### src/rtl/branch_redirect_ctrl.sv
// Branch redirect sequencer: issues one PC redirect and matching flushes per taken branch.
// Optional saturating redirect statistics are built when BRANCH_STATS_EN is defined.
module branch_redirect_ctrl #(
    parameter int PC_W  = 6,
    parameter int CNT_W = 8
) (
    input  logic             clk,
    input  logic             rst,
    input  logic             id_taken,
    input  logic             exe_taken,
    input  logic [PC_W-1:0]  id_bra_pc,
    input  logic [PC_W-1:0]  exe_bra_pc,
    input  logic             stall_in,
    output logic             pc_load,
    output logic [PC_W-1:0]  pc_target,
    output logic             if_id_flush,
    output logic             id_exe_flush,
    output logic             busy,
    output logic [CNT_W-1:0] taken_cnt,
    output logic [CNT_W-1:0] exe_cnt
);

    typedef enum logic {RUN, HOLD} state_t;

    state_t          state;
    logic [PC_W-1:0] pend_pc;
    logic            pend_exe;
    logic            busy_q;
    logic            any_taken;
    logic [PC_W-1:0] sel_pc;

    // The EXE branch is older, so it wins and the ID branch is on the wrong path.
    assign any_taken = id_taken | exe_taken;
    assign sel_pc    = exe_taken ? exe_bra_pc : id_bra_pc;
    assign busy      = busy_q;

    always_comb begin
        pc_load      = 1'b0;
        pc_target    = '0;
        if_id_flush  = 1'b0;
        id_exe_flush = 1'b0;
        if (!rst && !stall_in) begin
            if (state == HOLD) begin
                pc_load      = 1'b1;
                pc_target    = pend_pc;
                if_id_flush  = 1'b1;
                id_exe_flush = pend_exe;
            end else if (any_taken) begin
                pc_load      = 1'b1;
                pc_target    = sel_pc;
                if_id_flush  = 1'b1;
                id_exe_flush = exe_taken;
            end
        end
    end

    always_ff @(posedge clk or posedge rst) begin
        if (rst) begin
            state    <= RUN;
            pend_pc  <= '0;
            pend_exe <= 1'b0;
            busy_q   <= 1'b0;
        end else begin
            case (state)
                RUN: begin
                    if (any_taken && stall_in) begin
                        state    <= HOLD;
                        pend_pc  <= sel_pc;
                        pend_exe <= exe_taken;
                        busy_q   <= 1'b1;
                    end
                end
                HOLD: begin
                    if (!stall_in) begin
                        state  <= RUN;
                        busy_q <= 1'b0;
                    end
                end
                default: begin
                    state  <= RUN;
                    busy_q <= 1'b0;
                end
            endcase
        end
    end

`ifdef BRANCH_STATS_EN
    function automatic logic [CNT_W-1:0] sat_inc(input logic [CNT_W-1:0] v);
        return (&v) ? v : v + CNT_W'(1);
    endfunction

    logic [CNT_W-1:0] taken_cnt_q;
    logic [CNT_W-1:0] exe_cnt_q;

    // id_exe_flush is raised exactly when the issued redirect came from EXE.
    always_ff @(posedge clk or posedge rst) begin
        if (rst) begin
            taken_cnt_q <= '0;
            exe_cnt_q   <= '0;
        end else if (pc_load) begin
            taken_cnt_q <= sat_inc(taken_cnt_q);
            if (id_exe_flush)
                exe_cnt_q <= sat_inc(exe_cnt_q);
        end
    end

    assign taken_cnt = taken_cnt_q;
    assign exe_cnt   = exe_cnt_q;
`else
    assign taken_cnt = '0;
    assign exe_cnt   = '0;
`endif

endmodule

### config.mk
export PLATFORM = asap7
export DESIGN_NAME = branch_redirect_ctrl
export DESIGN_NICKNAME = d
export VERILOG_FILES = /design/src/rtl/branch_redirect_ctrl.sv
export SDC_FILE = /design/constraint.sdc
export NUM_CORES = 1
export LEC_CHECK = 0
export BUFFER_PORTS_ARGS = -buffer_cell BUFx2_ASAP7_75t_R
export CAP_MARGIN = 15
export CORE_UTILIZATION = 50
export CORNER = TC
export DETAILED_ROUTE_END_ITERATION = 16
export PLACE_DENSITY_LB_ADDON = 0.25
export REMOVE_ABC_BUFFERS = 1
export SLEW_MARGIN = 20
export SYNTH_ARGS = -nofsm -noshare
export SYNTH_HDL_FRONTEND = slang
export SYNTH_SLANG_ARGS = --single-unit
### constraint.sdc
# times in ps, capacitances in fF
create_clock -name clk -period 288 [get_ports clk]
set_input_delay 28.8 -clock clk [delete_from_list [all_inputs] [get_ports clk]]
set_output_delay 28.8 -clock clk [all_outputs]
set_load 5 [all_outputs]
## Yosys cells after proc, flatten, opt, wreduce, memory -nomap -nowiden

Cells that the tools add are included.

- Register bits: 9
- Latch bits: 0
- RAM bits: 0
- Bits in read-only memories: 0
- Word-level logic and storage cells: 30
- Memories: 0

- Add/sub/neg operators: 0
- $mul: 0
- Div/mod/pow operators: 0
- Order comparisons: 0
- Eq/ne operators: 2
- Shift-type cells: 0
- Muxes and demuxes: 16
- Bitwise logic cells: 2
- Reductions and logical operators: 6

Operators with widths:

| cell | number |
|---|---|
| 2-to-1 mux 6 bit | 4 |
| 2-to-1 mux 1 bit | 10 |
| inequality test 2 bit (second input constant) | 2 |
| one-hot mux 1 bit (2 select lines) | 2 |
| AND reduction 2 bit | 2 |
| logical AND 1 bit | 2 |
| zero test 1 bit | 2 |
| NOT 1 bit | 1 |
| bitwise OR 1 bit | 1 |

## Longest topological paths before layout

Gate-level depths: netlist of the first run.

- Depth after elaboration: 4
- Depth in mapped cells: 5
- Gate-level depth less buffers: 3

## Least setup slack after synthesis of the first run

No wires, ideal clock.

- Kind: reg2out
- Start point: register state
- End point: output pc_load
- Arrival time: 197.5 ps
- Required time: 259.2 ps
- Slack: 61.7 ps
- Cell stages (with the launch flop): 5
- Cell sequence: DFFASRHQNx1 -> BUFx2 -> NAND2x1 -> OA21x2 -> BUFx2

- Longest elaborated chain between the ends: 2

RTL lines:

| item | RTL line | source |
|---|---|---|
| from (decl) | 25 | `state_t state;` |
| from (signal assigned) | 59 | `state <= RUN;` |
| from (signal assigned) | 67 | `state <= HOLD;` |
| from (signal assigned) | 75 | `state <= RUN;` |
| 2-to-1 mux 1 bit (2 in series) | - |  |
| to (decl) | 14 | `output logic pc_load,` |

Every way passes these cells.

## Worst setup path in the final report of the first run

- Start point: register state
- End point: output id_exe_flush

- Longest elaborated chain between the ends: 2

RTL lines:

| item | RTL line | source |
|---|---|---|
| 2-to-1 mux 1 bit | 43 | `if (state == HOLD) begin` |
| 2-to-1 mux 1 bit | 42 | `if (!rst && !stall_in) begin` |
| to (decl) | 17 | `output logic id_exe_flush,` |

Every way passes these cells.

==> results of run 1 <==
kinds of logic after synthesis:
kind of cell	Yosys count	share of synthesized area, %
compound gates	25	26.3
other cells	2	0.788
simple gates	28	22.1
buf+inv	33	20.1
flops	9	30.7
layer usage:
metal | vias to the layer above | global-route usage (%) | wire, microns
M4 | 24 | 5.15 | 34
M3 | 82 | 12.8 | 104
M5 | 0 | 3.48 | 17
M2 | 469 | 12.5 | 75
M6 | 0 | 0 | 0
M7 | - | 0 | 0
M1 | 345 | - | -
per-stage QoR:
step	hold slack, ps	worst slack, ps
floorplan	26.4	43.9
global placement	50.7	55.1
detailed placement	51.0	54.7
CTS	3.24	6.54
global route	1.19	3.10
finish	4.20	12.1
power by group through the flow:
stage                     sequential, uW  clock (uW)  combinational [uW]
after floorplan                     46.1           0                31.2
after global placement              45.9           0                43.2
after detailed placement            46.0           0                43.6
after CTS                           45.2        39.6                43.6
after global routing                45.7        41.6                46.1
final                               45.3        39.2                44.1
timing repair:
item,in CTS,in global routing
hold buffers,0,0
endpoints found under the setup margin,0,3
resized for setup,0,2
final cells by class:
cell class | count | area share [%]
Clock buffer | 4 | 3.05
Inverter | 12 | 3.89
Multi-Input combinational cell | 53 | 38.7
Sequential cell | 9 | 24.6
Tap cell | 34 | 7.15
Tie cell | 25 | 7.89
Timing Repair Buffer | 27 | 14.7
critical path, cell delays in order, from the launching register on:
cell and delay [ps]:
DFFASRHQNx1 87, BUFx6f 33, NAND2x1 14, OA211x2 42, BUFx2 28
cell usage in the layout, fill, tap and decap left out, drive strengths merged:
cell,n
OAI21,1
AO32,1
NAND2,19
AOI21,6
TIEHI,9
DFFASRHQN,9
INV,12
BUF,31
OA21,2
TIELO,16
OA211,14
OA22,1
NOR2,1
AND3,7
AND2,1
sequential cells by signal, indices dropped and copies added, names as in the netlist:
signal and cells:
busy 1, pend_pc 6, pend_exe 1, state 1
synthesized netlist by cell type:
library cell  instances
AND2x2                1
AND3x1                7
AO32x1                1
AOI21x1               6
BUFx2                19
BUFx6f                1
BUFx8                 1
DFFASRHQNx1           9
INVx1                12
NAND2x1              19
NOR2x1                1
OA211x2              14
OA21x2                2
OA22x2                1
OAI21x1               1
TIEHIx1               1
TIELOx1               1
worst max path at each step:
stage	cells after the start	slack, ps	end	from
after floorplan	3	44	pend_pc[0]	state
after global placement	5	55	id_exe_flush	exe_taken
after detailed placement	4	55	pc_target[3]	state
after CTS	4	7	pc_target[3]	state
after global routing	4	3	id_exe_flush	state
final	4	12	id_exe_flush	state
==> qor.txt, run 1 <==
Die span in x = 6.71 microns
Vias = 920
Synth area leaders = DFFASRHQNx1 31%, NAND2x1 15%, OA211x2 15%
Port bufs = 26
RSZ-0062 raised after global routing = false
Top cell type by total area after synthesis = DFFASRHQNx1
Worst Reg-to-Reg Cells = 3
Hold WC Path Type = primary input to asynchronous set/reset pin
Sequential area share after synthesis = 30.7%
Leakage = 0.00916 uW
CP Capture Type = output pin
Reg2reg start = state
Final critical-path required period = 276 ps
Die H = 6.71 microns
Sw Share = 36.9%
Post-synth top area share = 30.7%
Multi-input logic area = 5.37 sq um
Yosys Warn Count = 1
Setup TNS Final = 0 ps
Cells after DPL = 160
CTS tree = done
DRC = 0
I/O pin count = 43
MaxCap Viol Count = 0
Max VDD drop = 4430 uV
Die area = 45.0 sq um
Cells after Synth = 97
Rel. slew slack = 75.1%
Critical-path maximum fanout = 9
DP HPWL = 181 microns
R2r setup slk = 60 ps
Status = finished, final reports clean
Synth cell types = 17
GP Congestion = 0.503
DR WL/cell = 1.41 microns
Combinational Power Share = 34.3%
Postcts setup bufs = 0
Fmax = 3620 MHz
Number of synthesized register bits = 9
Non-Filler Instances = 164
Worst skew pair latency = 40 ps
Final worst-path cycle share = 95.8%
Clock slew at reported path FFs = 20 ps
Row count = 17
Crit path DAT = 247 ps
Crit start category = flip-flop
Area growth syn-to-layout = 25.0%
Largest net degree at the start of global routing = 17
Overflow after GRT = 0
H-tree lvl count = 1
Setup CP Type = flip-flop to output pin
Synthesized cell area = 11.1 sq um
Vias per cell = 5.61
Num CTS Buffers = 3
FILL cells = 135
Post-route ant nets = 0
Clk buf depth = 2
Placed cell areas = 13.4 sq um
Reg2reg end = pend_pc[1]
Post-Route WL = 231 microns
Util after Layout = 65.0%
Antenna Diode Count = 0
Final hold vios = 0
Final instance area = 13.9 sq um
Seq. cell area = 3.41 sq um
Gr usage total = 6.82%
P_int = 81.2 uW
Clock skew = 3.12 ps
Total core area = 21.3 sq um
Worst slew pin tran = 79.8 ps
Total power = 129 uW
Nets = 148
Final setup viols = 0
1st-iter DRT viols = 20
PD cells = 9270 nW/um^2
DR pass1 iterations = 2
Post-synthesis area per instance = 0.114 sq um
WP data required = 259 ps
Clock sink count = 9
Number of global-route vias before repair = 886
Final Slew Violations = 0
NetSw = 47.4 uW
CTS root buf = BUFx2
Seq pwr share = 35.2%
Initial core utilization = 52.1%
First-pass GRT wire length = 375 microns
Share of post-route cells with drive strength above 1 = 38.5%
Clk network pwr share = 30.5%
Note: power is estimated with default switching activity, not from simulation.
==> run 2, diff against run 1 <==
--- a/config.mk
+++ b/config.mk
@@ -18 +18,2 @@
 export SYNTH_SLANG_ARGS = --single-unit
+export TNS_END_PERCENT = 1
==> constraint.sdc (replaced) <==
# times in ps, capacitances in fF
create_clock -name clk -period 288 [get_ports clk]
set_input_delay 43.2 -clock clk [delete_from_list [all_inputs] [get_ports clk]]
set_output_delay 43.2 -clock clk [all_outputs]
set_load 5 [all_outputs]
==> qor.txt, run 2 (synthesis results as in run 1) <==
Status = finished, final reports clean (unchanged)
Port bufs = 26 (unchanged)
RSZ-0062 raised after global routing = false (unchanged)
DRC = 0 (unchanged)
Worst skew pair latency = 40 ps (about the same)
Die area = 45.0 sq um (unchanged)
Max reg flops = 6 (unchanged)
Hold WC Path Type = primary input to asynchronous set/reset pin (unchanged)
Most common cell after layout, fill and taps aside = BUFx2 (unchanged)
Post-Route WL = 234 microns (was 231 microns)
Clock slew at reported path FFs = 22 ps (was 20 ps)
Crit-path cells = BUFx6f -> NAND2x1 -> OA211x2 -> BUFx2 (unchanged)
Final hold vios = 0 (unchanged)
Largest net degree at the start of global routing = 16 (was 17)
DR pass1 iterations = 2 (unchanged)
Die span in x = 6.71 microns (unchanged)
Max VDD drop = 4160 uV (was 4430 uV)
Area growth syn-to-layout = 27.3% (was 25.0%)
Seq pwr share = 34.6% (was 35.2%)
Clk buf depth = 2 (unchanged)
Vias per cell = 5.59 (was 5.61)
Placed cell areas = 13.5 sq um (was 13.4 sq um)
Number of global-route vias before repair = 902 (was 886)
Combinational Power Share = 35.1% (was 34.3%)
Largest Register = pend_pc (unchanged)
Final worst-path cycle share = 95.3% (was 95.8%)
DR WL/cell = 1.40 microns (was 1.41 microns)
I/O pin count = 43 (unchanged)
Total core area = 21.3 sq um (unchanged)
Vias = 934 (was 920)
Slowest cell delay on critical path = 76 ps (was 87 ps)
Rel. slew slack = 74.2% (was 75.1%)
Clock skew = 3.82 ps (was 3.12 ps)
WHS = 18.5 ps (was 4.20 ps)
H-tree lvl count = 1 (unchanged)
WP data required = 245 ps (was 259 ps)
Final setup viols = 0 (unchanged)
Setup TNS Final = 0 ps (unchanged)
CP Capture Type = output pin (unchanged)
Crit start category = flip-flop (unchanged)
Share of post-route cells with drive strength above 1 = 39.8% (was 38.5%)
Sw Share = 36.9% (about the same)
Setup CP Type = flip-flop to output pin (unchanged)
Num CTS Buffers = 3 (unchanged)
Worst slew pin tran = 82.5 ps (was 79.8 ps)
Critical-path maximum fanout = 9 (unchanged)
PD cells = 9200 nW/um^2 (was 9270 nW/um^2)
Antenna Diode Count = 0 (unchanged)
Most frequent cells in the layout = 29 x BUFx2, 19 x NAND2x1, 16 x TIELOx1 (unchanged)
CTS root buf = BUFx2 (unchanged)
First-pass GRT wire length = 374 microns (was 375 microns)
Clock sink count = 9 (unchanged)
Overflow after GRT = 0 (unchanged)
CTS tree = done (unchanged)
Initial core utilization = 52.1% (unchanged)
P_int = 82.1 uW (was 81.2 uW)
DP HPWL = 187 microns (was 181 microns)
Leakage = 0.00947 uW (was 0.00916 uW)
1st-iter DRT viols = 4 (was 20)
Final instance area = 14.1 sq um (was 13.9 sq um)
Final Slew Violations = 0 (unchanged)
Final critical-path required period = 274 ps (was 276 ps)
NetSw = 47.9 uW (was 47.4 uW)
Worst Reg-to-Reg Cells = 4 (was 3)
Die H = 6.71 microns (unchanged)
Clk network pwr share = 30.3% (was 30.5%)
MaxCap Viol Count = 0 (unchanged)
Fmax = 3640 MHz (was 3620 MHz)
GP Congestion = 0.503 (about the same)
Row count = 17 (unchanged)
Critical path's slowest cell = DFFASRHQNx1 (unchanged)
Gr usage total = 6.78% (was 6.82%)
Nets = 151 (was 148)
Total power = 130 uW (was 129 uW)
Hold Buf Count CTS = 0 (unchanged)
Crit path DAT = 231 ps (was 247 ps)
Post-route ant nets = 0 (unchanged)
run 2: timing repair:
item	CTS	global route
hold endpoints to repair	0	0
gates resized for setup	1	0
setup buffers	2	0
endpoints found under the setup margin	6	0
run 2: worst paths after layout:
check | endpoint | slack [ps] | from
worst max-delay path | id_exe_flush | 14 | state
worst min-delay path | busy | 18 | rst
worst max register to register | pend_pc[0] | 52 | state
worst min register to register | pend_pc[5] | 58 | pend_pc[5]
max in group asynchronous | pend_pc[5] | 245 | rst
min in group clk | state | 28 | stall_in
run 2: through the flow:
| stage | util [%] | cells | setup WS [ps] |
|---|---|---|---|
| 2_1_floorplan | - | 99 | 30.2 |
| 3_3_place_gp | 63.4 | 161 | 35.4 |
| 3_5_place_dp | 63.4 | 161 | 31.5 |
| 4_1_cts | 66.3 | 167 | 14.9 |
| 5_1_grt | 66.3 | 167 | 6.42 |
| 6_report | 66.3 | 167 | 13.6 |
run 2: power groups by stage:
stage / clock, uW / combinational, uW / sequential, uW
finish: 39.4 / 45.7 / 44.9
global route: 41.6 / 47.7 / 45.2
CTS: 39.7 / 45.4 / 45.0
detailed placement: 0 / 44.3 / 46.1
global placement: 0 / 43.7 / 46.1
floorplan: 0 / 31.2 / 46.1
run 2: layout make-up:
cell class,instances,area [sq um]
Fill cell,137,7.19
Multi-Input combinational cell,53,5.37
Sequential cell,9,3.41
Timing Repair Buffer,30,2.30
Tie cell,25,1.09
Tap cell,34,0.991
Inverter,12,0.539
Clock buffer,4,0.423
run 2: per-layer routing:
layer | GRT usage, % | wire, microns | share of wire, %
M4 | 4.08 | 38 | 16
M7 | 0 | 0 | 0
M3 | 12.5 | 102 | 44
M5 | 4.58 | 22 | 9.4
M2 | 12.7 | 71 | 30
M6 | 0 | 0 | 0
run 2: worst max-delay path, delay by kind of cell (launching register included):
family	cells	cell delay (ps)
AO/OA/AOI/OAI	1	42
flip-flops	1	76
AND/OR/NAND/NOR	1	14
buffers and inverters	2	57
==> run 3, diff against run 2 <==
CORE_UTILIZATION = 52   (was 50)
CTS_BUF_LIST = BUFx8_ASAP7_75t_R   (was not set)
==> qor.txt, run 3 (synthesis results as in run 1) <==
Setup crit start = state (unchanged)
Largest net degree at the start of global routing = 16 (unchanged)
Worst slew pin tran = 77.9 ps (was 82.5 ps)
DP HPWL = 182 microns (was 187 microns)
Rel. slew slack = 75.7% (was 74.2%)
Largest Register = pend_pc (unchanged)
Setup TNS Final = 0 ps (unchanged)
Overflow after GRT = 0 (unchanged)
Hold Buf Count CTS = 0 (unchanged)
Crit path DAT = 225 ps (was 231 ps)
WP data required = 245 ps (about the same)
Post-Route WL = 230 microns (was 234 microns)
DRC = 0 (unchanged)
H-tree lvl count = 1 (unchanged)
Antenna Diode Count = 0 (unchanged)
WHS = 20.3 ps (was 18.5 ps)
First-pass GRT wire length = 377 microns (was 374 microns)
Non-Filler Instances = 163 (was 167)
PD cells = 10000 nW/um^2 (was 9200 nW/um^2)
FILL cells = 126 (was 137)
Vias per cell = 5.50 (was 5.59)
MaxCap Viol Count = 0 (unchanged)
CTS root buf = BUFx8 (was BUFx2)
Total core area = 19.8 sq um (was 21.3 sq um)
Most common cell after layout, fill and taps aside = BUFx2 (unchanged)
Post-route ant nets = 0 (unchanged)
DR pass1 iterations = 4 (was 2)
Final hold vios = 0 (unchanged)
Row count = 16 (was 17)
Cts repair resizes = 0 (was 1)
Worst skew pair latency = 42 ps (was 40 ps)
Clock sink count = 9 (unchanged)
Crit path to = id_exe_flush (unchanged)
Max reg flops = 6 (unchanged)
Clock skew = 0.919 ps (was 3.82 ps)
Final setup viols = 0 (unchanged)
Initial core utilization = 56.0% (was 52.1%)
Die H = 6.62 microns (was 6.71 microns)
Crit-path cells = BUFx3 -> NAND2x1 -> OA211x2 -> BUFx2 (was BUFx6f -> NAND2x1 -> OA211x2 -> BUFx2)
Gr usage total = 6.96% (was 6.78%)
Nets = 149 (was 151)
Share of post-route cells with drive strength above 1 = 37.4% (was 39.8%)
Cells after DPL = 159 (was 161)
Final critical-path required period = 268 ps (was 274 ps)
Postcts setup bufs = 0 (was 2)
Fmax = 3730 MHz (was 3640 MHz)
GP Congestion = 0.491 (was 0.503)
Number of global-route vias before repair = 905 (was 902)
Final instance area = 14.0 sq um (was 14.1 sq um)
Final worst-path cycle share = 93.1% (was 95.3%)
Crit start category = flip-flop (unchanged)
Hold WC Path Type = primary input to asynchronous set/reset pin (unchanged)
Clk buf depth = 2 (unchanged)
Die area = 43.8 sq um (was 45.0 sq um)
Total power = 140 uW (was 130 uW)
Clock slew at reported path FFs = 11 ps (was 22 ps)
Critical path's slowest cell = DFFASRHQNx1 (unchanged)
Port bufs = 26 (unchanged)
RSZ-0062 raised after global routing = false (unchanged)
Slowest cell delay on critical path = 58 ps (was 76 ps)
Final Slew Violations = 0 (unchanged)
Reg2reg end = pend_pc[4] (was pend_pc[0])
CP Capture Type = output pin (unchanged)
Most frequent cells in the layout = 26 x BUFx2, 19 x NAND2x1, 16 x TIELOx1 (was 29 x BUFx2, 19 x NAND2x1, 16 x TIELOx1)
Num CTS Buffers = 3 (unchanged)
Area growth syn-to-layout = 25.9% (was 27.3%)
Placed cell areas = 13.4 sq um (was 13.5 sq um)
R2r setup slk = 66 ps (was 52 ps)
1st-iter DRT viols = 16 (was 4)
Vias = 896 (was 934)
Max VDD drop = 3430 uV (was 4160 uV)
Status = finished, final reports clean (unchanged)
I/O pin count = 43 (unchanged)
Critical-path maximum fanout = 13 (was 9)
Leakage = 0.00936 uW (was 0.00947 uW)
Die span in x = 6.62 microns (was 6.71 microns)
Reg2reg start = state (unchanged)
DR WL/cell = 1.41 microns (was 1.40 microns)
CTS tree = done (unchanged)
Worst Reg-to-Reg Cells = 4 (unchanged)
Setup CP Type = flip-flop to output pin (unchanged)
## run 3: cell count changes in the layout (fill, tap and decap cells not counted)
| cell | before | now |
|---|---|---|
| BUFx2 | 29 | 26 |
| BUFx10 | 1 | 0 |
| INVx1 | 11 | 13 |
| BUFx6f | 1 | 0 |
| INVx2 | 1 | 0 |
| BUFx3 | 3 | 2 |
| BUFx8 | 0 | 3 |
## run 3: layout make-up
type	instances	area, sq um	area share [%]
sequential	9	3.41	24.4
inverter	12	0.525	3.76
timing repair buffer	28	2.07	14.8
tie	25	1.09	7.83
tap	32	0.933	6.68
clock buffer	3	0.525	3.76
multi-input combinational	53	5.37	38.4
clock inverter	1	0.0437	0.313
## run 3: power breakdown
group	switching, uW	internal, uW
Clock	15.1	35.8
Combinational	28.3	16.0
Sequential	4.66	40.2
## run 3: worst min path at each step
stage | endpoint | cells after the start | slack [ps] | startpoint
after floorplan | busy | 1 | 41 | rst
after global placement | pend_pc[1] | 1 | 59 | pend_pc[1]
after detailed placement | pend_pc[5] | 1 | 59 | pend_pc[5]
after CTS | state | 2 | 22 | rst
after global routing | state | 2 | 24 | rst
final | state | 2 | 20 | rst
## run 3: per-stage QoR
stage	utilization, %	setup WS (ps)
2_1_floorplan	-	30.2
3_3_place_gp	67.6	59.0
3_5_place_dp	67.6	58.5
4_1_cts	70.4	20.4
5_1_grt	70.4	14.9
6_report	70.4	19.9
## run 3: routing by layer
metal,routed length (microns),GRT usage [%],vias to the layer above
M5,16,4.42,0
M3,99,12.0,71
M1,-,-,347
M4,33,3.92,21
M2,80,14.3,457
M6,0,0,0
M7,0,0,-
## run 3: critical path: cells and delay by family, from the launching register on
family	cells	cell delay (ps)
simple gates	1	18
buf+inv	2	64
compound gates	1	42
flops	1	58
